$ cat src/rtl/haar_dwt2d_stream.sv
// haar_dwt2d_stream: streaming single-level 2-D Haar transform.
// Pixels arrive in raster order. Even rows are reduced horizontally into a
// line buffer of (L,H) pairs. Odd rows combine each new (L,H) pair with the
// buffered pair from the row above to produce one LL/LH/HL/HH set per 2x2 block.
// Optional build macro: HAAR_NORM_EN (floor-divide every coefficient by 4).
module haar_dwt2d_stream #(
  parameter int IMG_W  = 20,
  parameter int IMG_H  = 30,
  parameter int DATA_W = 8,
  parameter int CH     = 3,
  parameter int OUT_W  = DATA_W + 3
) (
  input  logic                  HCLK,
  input  logic                  HRESETn,
  input  logic                  start,
  input  logic                  s_valid,
  output logic                  s_ready,
  input  logic [CH*DATA_W-1:0]  s_data,
  output logic                  m_valid,
  input  logic                  m_ready,
  output logic [CH*OUT_W-1:0]   m_ll,
  output logic [CH*OUT_W-1:0]   m_lh,
  output logic [CH*OUT_W-1:0]   m_hl,
  output logic [CH*OUT_W-1:0]   m_hh,
  output logic                  m_last,
  output logic                  busy,
  output logic                  frame_done,
  output logic [1:0]            dbg_state
);

  // Handshake: a beat transfers on a rising edge where valid && ready.
  // A source holds valid and data stable until that edge; ready may depend
  // combinationally on the sink's own state but never on valid.

  localparam int HW    = DATA_W + 1;
  localparam int LBW   = CH * 2 * HW;
  localparam int NPAIR = IMG_W / 2;
  localparam int CW    = $clog2(IMG_W);
  localparam int RW    = (IMG_H > 1) ? $clog2(IMG_H) : 1;
  localparam int PW    = (NPAIR > 1) ? $clog2(NPAIR) : 1;

  localparam logic [CW-1:0] COL_LAST = CW'(IMG_W - 1);
  localparam logic [RW-1:0] ROW_LAST = RW'(IMG_H - 1);

  localparam logic [1:0] S_IDLE  = 2'd0;
  localparam logic [1:0] S_EVEN  = 2'd1;
  localparam logic [1:0] S_ODD   = 2'd2;
  localparam logic [1:0] S_FLUSH = 2'd3;

  logic [1:0]           state;
  logic [CW-1:0]        col;
  logic [RW-1:0]        row;
  logic [CH*DATA_W-1:0] a_reg;
  logic [LBW-1:0]       lb [NPAIR];
  logic [LBW-1:0]       lb_rdata;
  logic [LBW-1:0]       lb_wdata;
  logic [PW-1:0]        pair_idx;
  logic [CH*OUT_W-1:0]  ll_n, lh_n, hl_n, hh_n;

  logic in_rows, accept, col_end, row_end, odd_col, load, out_take;

  assign in_rows  = (state == S_EVEN) || (state == S_ODD);
  assign s_ready  = in_rows && (!m_valid || m_ready);
  assign accept   = s_valid && s_ready;
  assign col_end  = (col == COL_LAST);
  assign row_end  = (row == ROW_LAST);
  assign odd_col  = col[0];
  assign pair_idx = PW'(col >> 1);
  assign load     = accept && odd_col && (state == S_ODD);
  assign out_take = m_valid && m_ready;
  assign busy     = (state != S_IDLE);
  assign dbg_state = state;
  assign lb_rdata = lb[pair_idx];

  // Frame sequencing: even row, odd row, repeat; flush waits for the last set.
  always_ff @(posedge HCLK or negedge HRESETn) begin
    if (!HRESETn) begin
      state <= S_IDLE;
    end else begin
      case (state)
        S_IDLE:  if (start) state <= S_EVEN;
        S_EVEN:  if (accept && col_end) state <= S_ODD;
        S_ODD:   if (accept && col_end) state <= row_end ? S_FLUSH : S_EVEN;
        S_FLUSH: if (out_take && m_last) state <= S_IDLE;
        default: state <= S_IDLE;
      endcase
    end
  end

  // Raster position of the next pixel; cleared when a frame starts.
  always_ff @(posedge HCLK or negedge HRESETn) begin
    if (!HRESETn) begin
      col <= '0;
      row <= '0;
    end else if (state == S_IDLE) begin
      if (start) begin
        col <= '0;
        row <= '0;
      end
    end else if (accept) begin
      if (col_end) begin
        col <= '0;
        row <= row_end ? '0 : row + RW'(1);
      end else begin
        col <= col + CW'(1);
      end
    end
  end

  // Even-column pixel waits here for its odd-column partner.
  always_ff @(posedge HCLK) begin
    if (accept && !odd_col) a_reg <= s_data;
  end

  // Even rows park their horizontal (L,H) pairs for the odd row below.
  always_ff @(posedge HCLK) begin
    if (accept && odd_col && (state == S_EVEN)) lb[pair_idx] <= lb_wdata;
  end

  // Per-channel horizontal and vertical butterflies.
  always_comb begin
    logic [DATA_W-1:0]       a_c, b_c;
    logic [HW-1:0]           l_c, h_c, l_u, h_u;
    logic signed [OUT_W-1:0] lu_x, lc_x, hu_x, hc_x;
    logic signed [OUT_W-1:0] ll_c, lh_c, hl_c, hh_c;
    lb_wdata = '0;
    ll_n = '0;
    lh_n = '0;
    hl_n = '0;
    hh_n = '0;
    a_c = '0; b_c = '0; l_c = '0; h_c = '0; l_u = '0; h_u = '0;
    lu_x = '0; lc_x = '0; hu_x = '0; hc_x = '0;
    ll_c = '0; lh_c = '0; hl_c = '0; hh_c = '0;
    for (int c = 0; c < CH; c++) begin
      a_c = a_reg[c*DATA_W +: DATA_W];
      b_c = s_data[c*DATA_W +: DATA_W];
      l_c = {1'b0, a_c} + {1'b0, b_c};
      h_c = {1'b0, a_c} - {1'b0, b_c};
      lb_wdata[c*2*HW +: 2*HW] = {h_c, l_c};
      l_u = lb_rdata[c*2*HW +: HW];
      h_u = lb_rdata[c*2*HW + HW +: HW];
      // L is unsigned (zero-extend), H is two's complement (sign-extend).
      lu_x = {2'b00, l_u};
      lc_x = {2'b00, l_c};
      hu_x = {{2{h_u[HW-1]}}, h_u};
      hc_x = {{2{h_c[HW-1]}}, h_c};
      ll_c = lu_x + lc_x;
      lh_c = lu_x - lc_x;
      hl_c = hu_x + hc_x;
      hh_c = hu_x - hc_x;
`ifdef HAAR_NORM_EN
      ll_c = ll_c >>> 2;
      lh_c = lh_c >>> 2;
      hl_c = hl_c >>> 2;
      hh_c = hh_c >>> 2;
`else
      ll_c = ll_c;
`endif
      ll_n[c*OUT_W +: OUT_W] = ll_c;
      lh_n[c*OUT_W +: OUT_W] = lh_c;
      hl_n[c*OUT_W +: OUT_W] = hl_c;
      hh_n[c*OUT_W +: OUT_W] = hh_c;
    end
  end

  // Output register: a fresh load wins over a simultaneous take.
  always_ff @(posedge HCLK or negedge HRESETn) begin
    if (!HRESETn) begin
      m_valid <= 1'b0;
      m_last  <= 1'b0;
      m_ll    <= '0;
      m_lh    <= '0;
      m_hl    <= '0;
      m_hh    <= '0;
    end else if (load) begin
      m_valid <= 1'b1;
      m_last  <= col_end && row_end;
      m_ll    <= ll_n;
      m_lh    <= lh_n;
      m_hl    <= hl_n;
      m_hh    <= hh_n;
    end else if (out_take) begin
      m_valid <= 1'b0;
      m_last  <= 1'b0;
    end
  end

  // One-cycle pulse after the final set of the frame leaves.
  always_ff @(posedge HCLK or negedge HRESETn) begin
    if (!HRESETn) frame_done <= 1'b0;
    else          frame_done <= (state == S_FLUSH) && out_take && m_last;
  end

endmodule

$ cat config.mk
export PLATFORM = asap7
export DESIGN_NAME = haar_dwt2d_stream
export DESIGN_NICKNAME = d
export VERILOG_FILES = /design/src/rtl/haar_dwt2d_stream.sv
export SDC_FILE = /design/constraint.sdc
export NUM_CORES = 1
export LEC_CHECK = 0
export BUFFER_PORTS_ARGS = -buffer_cell BUFx2_ASAP7_75t_R
export CAP_MARGIN = 5
export CORE_ASPECT_RATIO = 0.5
export CORE_MARGIN = 1
export CORE_UTILIZATION = 50
export CORNER = BC
export CTS_CLUSTER_SIZE = 16
export DETAILED_ROUTE_END_ITERATION = 10
export HOLD_SLACK_MARGIN = 8.0
export PLACE_DENSITY = 0.78
export SYNTH_ARGS = -nofsm -noshare
export SYNTH_HDL_FRONTEND = slang
export SYNTH_SLANG_ARGS = --single-unit
$ cat constraint.sdc
# times in ps, capacitances in fF
create_clock -name HCLK -period 660 [get_ports HCLK]
set_input_delay 99 -clock HCLK [delete_from_list [all_inputs] [get_ports HCLK]]
set_output_delay 99 -clock HCLK [all_outputs]
set_load 0.5 [all_outputs]
* Word level (Yosys, flattened, before mapping)
Memory sizes are Yosys's and may differ from the RTL's. Index checks and enable logic that the tools add are counted.
Cells by class: add/sub/neg operators 20, equality and inequality tests 9, multiplexer cells 19, reduce and logical (&&, ||, !) cells 24
Operators with widths (number):
- adder 9 x 9 -> 10 bit | 6
- subtractor 9 x 9 -> 10 bit | 6
- 2-to-1 mux 5 bit | 8
- adder 8 x 8 -> 9 bit | 3
- subtractor 8 x 8 -> 9 bit | 3
- logical AND 1 bit | 12
- adder 5 x 1 -> 5 bit, second input constant | 2
- == test 5 bit, second input constant | 2
- 2-to-1 mux 2 bit | 5
- case mux 2 bit (4 select lines) | 1
- nonzero test 2 bit | 4
- 2-to-1 mux 1 bit | 5
- == test 2 bit, second input constant | 2
- != test 2 x 1 -> 1 bit, second input constant | 2
- != test 2 bit, second input constant | 2
- AND reduction 4 bit | 1
- AND reduction 3 bit | 1
- == test 2 x 1 -> 1 bit, second input constant | 1
- zero test 1 bit | 2
- zero test 2 bit | 1
- logical OR 1 bit | 2
- AND reduction 2 bit | 1
Word-level totals: register bits after elaboration 171, RAM bits 540, input bits 29, output and inout bits 139, word-level logic and storage cells 84, memories kept 1
Memory list:
- lb | depth 10, width 54, rd ports 1, clocked after memory_dff 0, write ports 1, line 54 | logic [LBW-1:0] lb [NPAIR];

* Depth between registers and ports, before layout
Gate-level depths: netlist (run 1).
word-level depth 8, depth in mapped cells 25, mapped depth without buffers 20

* Worst setup path after synthesis (run 1)
Ideal clock, no wire load.
path type reg2reg, start point reg col[1], end point reg m_hh[19], library setup time 14.8 ps, arrival 528.8 ps, required time 645.2 ps, setup slack 116.5 ps, stages on the path, launching flop included 26, path buffers 8, period minus slack after synthesis 543.5 ps, path through DFFASRHQNx1 BUFx6f BUFx2 BUFx3 BUFx2 BUFx2 BUFx2 BUFx2 BUFx3 NAND2x1 OA211x2 AO221x1 FAx1 INVx1 FAx1 INVx1 FAx1 INVx1 MAJx2 INVx1 MAJx2 MAJx2 MAJx2 FAx1 AND2x2 AO21x1
On the way: longest elaborated chain between the ends 2
RTL lines:
- from (decl) | line 51 | logic [CW-1:0] col;
- from (signal assigned) | line 105 | col <= col + CW'(1);
- memory (10 x 54 bit)
- subtractor 9 x 9 -> 10 bit | line 150 | hh_c = hu_x - hc_x;
- via hh_n[19] | line 58 | logic [CH*OUT_W-1:0] ll_n, lh_n, hl_n, hh_n;
- to (signal assigned) | line 181 | m_hh <= hh_n;
- to (decl) | line 24 | output logic [CH*OUT_W-1:0] m_hh,
The timed path passes the listed nets, and every way through them passes these cells. A chain may end at the register's enable or synchronous reset.

* Final worst setup path (run 1)
start point reg col[1], end point reg m_ll[19]
On the way: longest elaborated chain between the ends 2
RTL lines:
- memory (10 x 54 bit)
- adder 9 x 9 -> 10 bit | line 147 | ll_c = lu_x + lc_x;
- to (signal assigned) | line 178 | m_ll <= ll_n;
- to (decl) | line 21 | output logic [CH*OUT_W-1:0] m_ll,
Every way passes these cells.

==> flow_metrics.env, run 1 <==
export IMPL_p_per_area_nw_per_um2=19000
export IMPL_synthFlopType="DFFHQNx1"
export IMPL_yosysMostFrequentCell="DFFHQNx1"
export IMPL_gr_usage_all_layers=0.126
export IMPL_cts_tree="done"
export IMPL_cts_root_buf="BUFx16f"
export IMPL_diodes=0
export IMPL_syn_inst=4122
export IMPL_avgSynthCellArea_um2=0.128
export IMPL_num_vias=37400
export IMPL_grt_pass1_wl_mm=18.9
export IMPL_crit_required_ps=716
export IMPL_irDropWorstVdd_mv=6.82
export IMPL_critical_path_class="reg -> reg"
export IMPL_grt_ovfl_total=0
export IMPL_grt_setup_unrepaired="false"
export IMPL_fp_dieW_um=47.9
export IMPL_cp_max_fo=124
export IMPL_cts_resized=0
export IMPL_cts_hold_buffers=0
export IMPL_slew_headroom=0.0224
export IMPL_clock_latency_ps=72
export IMPL_clock_fmax_ghz=1.79
export IMPL_top_register="lb"
export IMPL_finClkSkew_ps=9.21
export IMPL_final_core_util=0.530
export IMPL_die_y_um=25.0
export IMPL_p_leak_nw=370
export IMPL_slew_viol_final=0
export IMPL_worst_pin_slew_ps=313
export IMPL_wire_per_inst_um=2.92
export IMPL_status="finished, final reports clean"
export IMPL_grt_pass1_vias=32600
export IMPL_finalSetupTns_ps=0
export IMPL_reg_largest_list="lb x510, m_ll x29, m_hh x28"
export IMPL_routed_via_density=8.50
export IMPL_area_growth_pct=4.70
export IMPL_hold_viol=0
export IMPL_cts_setup_buffers=0
export IMPL_nNetsFinal=4241
export IMPL_drc=0
export IMPL_die_area_um2=1200
export IMPL_synthesis_area_um2=527
export IMPL_ys_ff_latch=660
export IMPL_io_buffers=164
export IMPL_clock_path_buffers=3
export IMPL_cts_buffers=47
export IMPL_layout_drive_gt1_share=0.328
export IMPL_synth_top_area_share=0.295
export IMPL_startpoint_type="flip-flop"
export IMPL_rows=84
export IMPL_grt_start_max_net_pins=125
export IMPL_synth_area_top_cells="DFFHQNx1 30%, DFFASRHQNx1 9.1%, NAND2x1 7.5%"
export IMPL_cap_violations=0
export IMPL_gp_congestion=0.604
export IMPL_synthArstFlopShare=0.191
export IMPL_finalCriticalPeriod_ps=558
export IMPL_fin_crit_sh=0.846
export IMPL_io_pins=168
export IMPL_htreeDepth=2
export IMPL_hp_class="in -> async"
export IMPL_critPathArrivalTime_ps=614
export IMPL_synth_cell_type_count=53
export IMPL_ys_seq_area_frac=0.386
export IMPL_finalSetupViolations=0
export IMPL_cp_end_kind="flip-flop"
export IMPL_yosys_area_top_type="DFFHQNx1"
export IMPL_largest_reg_flops=510
export IMPL_drt_first_iter_violations=933
export IMPL_cts_clk_slew_worst_paths_ps=12
export IMPL_coreArea_um2=1040
export IMPL_drt_pass1_iter_count=7
export IMPL_nFillCells=4927
export IMPL_ant_nets=0
export IMPL_hpwl_mm=8.48
export IMPL_ys_warn_count=1
export IMPL_wirelength_mm=12.8
export IMPL_initial_core_util=0.507
export IMPL_clock_sinks=660
export IMPL_ys_top_cells_by_count="534 x DFFHQNx1, 454 x NAND2x1, 429 x AO21x1, 408 x INVx1, 381 x OA21x2"
==> layout by cell type (no fill, tap or decap), drive strengths merged, types with 50 or more instances in the layout <==
master and count:
TIEHI 126, INV 411, AO21 429, FA 50, OR4 69, NAND2 456
NOR2 279, AND2 252, OA21 381, BUF 281, MAJ 75, DFFHQN 534
AOI21 60, XNOR2 97, DFFASRHQN 126, AND3 102, OA211 138, OR2 61
==> routing by layer <==
layer,routed length [um],global-route usage,up-vias
M4,2010,0.0393,301
M6,1,0,0
M3,6050,0.253,2994
M7,0,0,-
M2,4510,0.304,20700
M5,274,0.0174,4
M1,-,-,13300
==> critical path, cell delays in order, from the launching register on <==
cell	delay, ps
DFFASRHQNx1	48
BUFx6f	35
NAND2x1	76
BUFx6f	29
OA22x2	25
OA211x2	21
AOI211x1	12
INVx1	16
FAx1	18
INVx1	25
FAx1	25
INVx1	11
MAJx2	19
AO221x1	20
OA211x2	20
XNOR2x2	21
OA21x2	15
==> power breakdown <==
part           leakage, nW  internal, mW  switching (mW)
logic                  260          3.08            3.37
registers             87.5          2.19           0.298
clock network         22.7         0.986           0.581
total                  370          6.26            4.25
==> kinds of logic (layout without fill, tap and decap cells) <==
| logic type | count (synthesis) | count (layout) | share of synthesized area |
|---|---|---|---|
| and+or+nand+nor | 1298 | 1298 | 0.221 |
| AOI/OAI and AO/OA | 1149 | 1149 | 0.230 |
| buffers and inverters | 758 | 694 | 0.0849 |
| DFF | 660 | 660 | 0.386 |
| xor gates and xnor gates | 130 | 130 | 0.0396 |
| adders and majority gates | 125 | 125 | 0.0380 |
| other | 2 | 129 | 0.000166 |
==> cell type report <==
class | count | area [um^2] | area share
clock buffer | 69 | 21.9 | 0.0397
inverter | 410 | 18.0 | 0.0326
tie | 129 | 5.64 | 0.0102
multi-input combinational | 2702 | 279 | 0.506
timing repair buffer | 212 | 16.9 | 0.0305
clock inverter | 3 | 0.875 | 0.00158
tap | 211 | 6.15 | 0.0111
sequential | 660 | 203 | 0.368
==> stage by stage <==
step                      worst slack, ps  area, um^2  hold slack (ps)  std cells  total power [mW]
after global placement               75.0         529             34.8       4324              8.87
after floorplan                       116         533             34.0       4249              8.12
after global routing                  102         552             31.5       4396              10.8
after CTS                             124         552             25.8       4396              10.5
final                                 102         552             35.2       4396              10.5
after detailed placement             66.8         529             35.4       4324              8.92
==> path summary, 6_finish.rpt <==
check / cells after the start / slack (ps) / startpoint / endpoint
worst max-delay path: 16 / 102 / col[1] / m_ll[19]
worst min-delay path: 1 / 35 / HRESETn / m_hl[16]
worst max register to register: 16 / 102 / col[1] / m_ll[19]
worst min register to register: 1 / 36 / lb[1][8] / lb[1][8]
max in group asynchronous: 2 / 519 / HRESETn / m_hh[14]
min in group HCLK: 1 / 36 / lb[1][8] / lb[1][8]
(Power assumes the default switching activity.)
==> inputs of run 2 (changes only) <==
clock period = 530 ps   (was 660 ps; I/O delays follow)
==> run 2 against run 1 <==
  * Register-to-register slack worse by 82 ps
  * Fmax rose by 9.4%
  * Sequential share of layout area is 0.24 points lower
  * First-iteration DRC count grew 12%
  * Cell count increased by 0.64%
  * Cell area up 0.66%
  * Clock power increased by 24%
  * Critical path depth grew 1
  * Routed wire length is 0.48% higher
==> flow_metrics.env, run 2 (synthesis results as in run 1) <==
export IMPL_status="finished, final reports clean"
export IMPL_nNetsFinal=4275
export IMPL_multiInputGateArea_um2=279
export IMPL_hold_viol=0
export IMPL_cp_max_fo=172
export IMPL_cpPeakStageDelay_ps=58
export IMPL_die_y_um=25.0
export IMPL_drc=0
export IMPL_cpMaxStageDelayCell="OR2x6"
export IMPL_num_vias=37600
export IMPL_crit_path_cell_trace="BUFx24, OR2x6, OA21x2, AO32x1, NOR2x1, INVx1, FAx1, INVx1, FAx1, INVx1, MAJx2, AO21x1, OA21x2, MAJx2, FAx1, AND2x2, AO21x1"
export IMPL_layout_drive_gt1_share=0.333
export IMPL_cts_root_buf="BUFx16f"
export IMPL_worst_pin_slew_ps=241
export IMPL_slew_headroom=0.246
export IMPL_grt_ovfl_total=0
export IMPL_p_int_mw=7.84
export IMPL_cts_clk_slew_worst_paths_ps=12
export IMPL_p_sw_frac=0.406
export IMPL_p_comb_frac=0.619
export IMPL_power_mw=13.2
export IMPL_cts_resized=0
export IMPL_rows=84
export IMPL_irDropWorstVdd_mv=9.26
export IMPL_p_per_area_nw_per_um2=23800
export IMPL_seq_area_um2=203
export IMPL_grt_pass1_vias=32900
export IMPL_initial_core_util=0.507
export IMPL_wire_per_inst_um=2.92
export IMPL_reg_largest_list="lb x510, m_ll x29, m_hh x28"
export IMPL_gp_congestion=0.629
export IMPL_fin_crit_sh=0.962
export IMPL_largest_reg_flops=510
export IMPL_grt_start_max_net_pins=173
export IMPL_wirelength_mm=12.9
export IMPL_die_area_um2=1200
export IMPL_crit_required_ps=592
export IMPL_mostFrequentLayoutCell="DFFHQNx1"
export IMPL_grt_setup_unrepaired="false"
export IMPL_nFillCells=4858
export IMPL_pwr_share_clk=0.147
export IMPL_area_growth_pct=5.38
export IMPL_final_cell_mix="534 x DFFHQNx1, 454 x NAND2x1, 429 x AO21x1, 406 x INVx1, 381 x OA21x2"
export IMPL_io_buffers=164
export IMPL_clock_path_buffers=3
export IMPL_p_seq_frac=0.234
export IMPL_startpoint_type="flip-flop"
export IMPL_slew_viol_final=0
export IMPL_cts_tree="done"
export IMPL_finClkSkew_ps=11.1
export IMPL_clock_sinks=660
export IMPL_top_register="lb"
export IMPL_finalCriticalPeriod_ps=510
export IMPL_cap_violations=0
export IMPL_clock_fmax_ghz=1.96
export IMPL_hp_class="in -> async"
export IMPL_p_sw_mw=5.37
export IMPL_ant_nets=0
export IMPL_hpwl_mm=8.70
export IMPL_critical_path_class="reg -> reg"
export IMPL_finalSetupViolations=0
export IMPL_finalSetupTns_ps=0
export IMPL_critPathArrivalTime_ps=572
export IMPL_routed_via_density=8.49
export IMPL_htreeDepth=2
export IMPL_placed_area_um2=533
export IMPL_io_pins=168
export IMPL_cts_buffers=47
export IMPL_gr_usage_all_layers=0.126
export IMPL_drt_first_iter_violations=1045
export IMPL_post_place_ws_ps=27.5
export IMPL_clock_latency_ps=74
export IMPL_fin_ws_ps=20.1
export IMPL_worst_hold_slack_ps=24.3
export IMPL_grt_pass1_wl_mm=19.0
export IMPL_drt_pass1_iter_count=4
export IMPL_cp_end_kind="flip-flop"
export IMPL_p_leak_nw=375
export IMPL_coreArea_um2=1040
export IMPL_final_cell_area_um2=556
export IMPL_diodes=0
export IMPL_fp_dieW_um=47.9
## run 2: path summary, 6_finish.rpt
path	startpoint	end	slack (ps)	cells past startpoint
setup / recovery	col[1]	m_hl[30]	20	17
hold / removal	HRESETn	m_hl[28]	24	2
setup reg to reg	col[1]	m_hl[30]	20	17
hold reg to reg	lb[1][8]	lb[1][8]	36	1
max in group asynchronous	HRESETn	m_hl[17]	413	3
min in group HCLK	s_data[7]	a_reg[7]	25	2
## run 2: through the flow
step,utilization,std cells
floorplan,-,4249
global placement,0.512,4357
detailed placement,0.512,4357
CTS,0.534,4423
global route,0.534,4424
finish,0.534,4424
## run 2: final cells by class
class                      count  area share
sequential                   660       0.366
inverter                     410      0.0324
multi-input combinational   2702       0.502
tap                          211      0.0111
tie                          129      0.0102
timing repair buffer         246      0.0377
clock inverter                 1    0.000630
clock buffer                  65      0.0396
## run 2: routing by layer
metal	up-vias	track usage	routed length [um]
M2	20700	0.305	4540
M4	341	0.0422	2080
M7	-	0	0
M1	13400	-	-
M6	0	0.000462	6
M5	8	0.0193	313
M3	3115	0.250	5950
## run 2: power by group through the flow
stage | registers, mW | logic [mW] | clock network (mW)
after CTS | 3.09 | 8.11 | 1.93
after global placement | 3.15 | 8.02 | 0
final | 3.10 | 8.18 | 1.94
after floorplan | 3.06 | 7.06 | 0
after global routing | 3.12 | 8.44 | 1.99
after detailed placement | 3.15 | 8.09 | 0
## run 2: worst max-delay path, delay by kind of cell, from the launching register on
family,cells,cell delay [ps]
AO/OA/AOI/OAI,5,107
adder cells (fa/ha/maj),5,113
AND/OR/NAND/NOR,3,97
flip-flops,1,53
buffers and inverters,4,77
## run 2: what timing repair did
item / CTS / global route
hold endpoints to repair: 0 / 1
setup buffers: 0 / 0
hold buffers: 0 / 1
endpoints found under the setup margin: 0 / 1
==> inputs of run 3 (changes only) <==
BUFFER_PORTS_ARGS = not set   (was -buffer_cell BUFx2_ASAP7_75t_R)
DONT_BUFFER_PORTS = 1   (was not set)
PLACE_DENSITY = 0.77   (was 0.78)
==> run 3 against run 2 <==
  * Clock power about the same
  * Sequential share of layout area is 0.66 points higher
  * Critical path depth up 3
  * Global-route usage grew 0.32 points
  * Core utilization shrank 0.95 points
  * Die area unchanged
  * Via count shrank 1.2%
  * Critical path type unchanged
  * Critical endpoint is now m_hl[8]
  * Highest routed layer unchanged
==> flow_metrics.env, run 3 (synthesis results as in run 1) <==
export IMPL_critPathArrivalTime_ps=577
export IMPL_slew_viol_final=0
export IMPL_gp_congestion=0.611
export IMPL_cts_root_buf="BUFx16f"
export IMPL_r2r_setup_slack_ps=16
export IMPL_clock_fmax_ghz=1.94
export IMPL_largest_reg_flops=510
export IMPL_slew_headroom=0.224
export IMPL_grt_pass1_wl_mm=19.3
export IMPL_reg_largest_list="lb x510, m_ll x29, m_hh x28"
export IMPL_worst_hold_slack_ps=14.4
export IMPL_nFillCells=4930
export IMPL_finalCriticalPeriod_ps=514
export IMPL_multiInputGateArea_um2=279
export IMPL_critical_path_class="reg -> reg"
export IMPL_mostFrequentLayoutCell="DFFHQNx1"
export IMPL_top_layer="M6"
export IMPL_r2r_end="m_hl[8]"
export IMPL_grt_start_max_net_pins=142
export IMPL_grt_ovfl_total=0
export IMPL_final_cell_mix="534 x DFFHQNx1, 454 x NAND2x1, 429 x AO21x1, 406 x INVx1, 381 x OA21x2"
export IMPL_finClkSkew_ps=8.34
export IMPL_r2r_cells=20
export IMPL_die_y_um=25.0
export IMPL_placed_area_um2=521
export IMPL_clock_path_buffers=3
export IMPL_routed_via_density=8.65
export IMPL_hp_class="in -> async"
export IMPL_wire_per_inst_um=3.08
export IMPL_die_area_um2=1200
export IMPL_endpoint="m_hl[8]"
export IMPL_drt_first_iter_violations=945
export IMPL_gr_usage_all_layers=0.130
export IMPL_clock_sinks=660
export IMPL_wl_m2_mm=4.57
export IMPL_p_per_area_nw_per_um2=23800
export IMPL_cts_tree="done"
export IMPL_hold_viol=0
export IMPL_startpoint="col[2]"
export IMPL_initial_core_util=0.507
export IMPL_io_buffers=0
export IMPL_status="finished, final reports clean"
export IMPL_worst_pin_slew_ps=248
export IMPL_fp_dieW_um=47.9
export IMPL_grt_setup_unrepaired="false"
export IMPL_io_pins=168
export IMPL_finalSetupViolations=0
export IMPL_wl_m3_mm=6.11
export IMPL_drt_pass1_iter_count=6
export IMPL_cts_clk_slew_worst_paths_ps=12
export IMPL_cp_max_fo=39
export IMPL_startpoint_type="flip-flop"
export IMPL_layout_drive_gt1_share=0.311
export IMPL_cp_end_kind="flip-flop"
export IMPL_num_vias=37100
export IMPL_grt_pass1_vias=32100
export IMPL_nNetsFinal=4138
export IMPL_final_cell_area_um2=546
export IMPL_route_m4_wl_mm=2.18
export IMPL_seq_area_um2=203
export IMPL_crit_required_ps=593
export IMPL_cap_violations=0
export IMPL_diodes=0
export IMPL_fin_ws_ps=15.8
export IMPL_fin_crit_sh=0.970
export IMPL_htreeDepth=2
export IMPL_hpwl_mm=8.74
export IMPL_drc=0
export IMPL_clock_latency_ps=71
export IMPL_coreArea_um2=1040
export IMPL_top_register="lb"
export IMPL_wirelength_mm=13.2
export IMPL_p_leak_nw=368
export IMPL_post_place_ws_ps=-6.93
export IMPL_area_growth_pct=3.51
export IMPL_cts_buffers=47
export IMPL_r2r_start="col[2]"
export IMPL_ant_nets=0
export IMPL_finalSetupTns_ps=0
export IMPL_irDropWorstVdd_mv=9.14
export IMPL_rows=84
==> run 3: cell count changes in the layout (fill, tap and decap cells not counted), sizes merged <==
cell and delta:
BUF -133
==> run 3: worst min-delay path by stage <==
stage	start	end	slack (ps)	depth (start not counted)
after floorplan	lb[5][20]	lb[5][20]	34	1
after global placement	lb[5][20]	lb[5][20]	35	1
after detailed placement	lb[5][20]	lb[5][20]	35	1
after CTS	m_ready	m_valid	8	2
after global routing	m_ready	m_valid	10	2
final	HRESETn	m_hh[29]	14	1
==> run 3: what timing repair did <==
| action | CTS | global route |
|---|---|---|
| endpoints found under the setup margin | 0 | 1 |
| endpoints found under the hold margin | 130 | 0 |
| hold buffers | 25 | 0 |
| setup buffers | 0 | 4 |
==> run 3: layout make-up <==
class / instances / area share
Tie cell: 129 / 0.0103
Tap cell: 211 / 0.0113
Multi-Input combinational cell: 2702 / 0.512
Inverter: 410 / 0.0330
Timing Repair Buffer: 109 / 0.0197
Sequential cell: 660 / 0.373
Clock buffer: 69 / 0.0409
Clock inverter: 1 / 0.000641
==> run 3: power by group <==
group	total, mW	leakage, nW	switching (mW)	internal, mW
sequential	3.11	87.5	0.374	2.73
combinational	7.93	258	4.21	3.72
clock	1.95	22.8	0.713	1.24
total	13.0	368	5.29	7.70
==> run 3: worst max-delay path, stage by stage, from the launching register on <==
cell         delay, ps
DFFASRHQNx1         86
BUFx6f              36
BUFx6f              22
NAND2x1             23
OA211x2             22
INVx1                5
OA211x2             27
OAI21x1              6
OA211x2             27
INVx1               12
FAx1                19
INVx1               15
FAx1                19
INVx1               16
AOI21x1             11
OAI21x1             11
MAJx2               22
MAJx2               21
FAx1                31
AND2x2              20
AO21x1              15
==> run 3: routing by layer <==
metal | global-route usage | vias up
M1 | - | 13100
M2 | 0.311 | 20600
M3 | 0.255 | 3001
M5 | 0.0213 | 6
M6 | 0 | 0
M4 | 0.0452 | 325
M7 | 0 | -
==> run 3: metrics by stage <==
step                      instances   util  power, mW
after floorplan                4249      -       10.1
after global placement         4192  0.500       10.9
after detailed placement       4192  0.500       11.0
after CTS                      4287  0.524       12.9
after global routing           4291  0.524       13.3
final                          4291  0.524       13.0
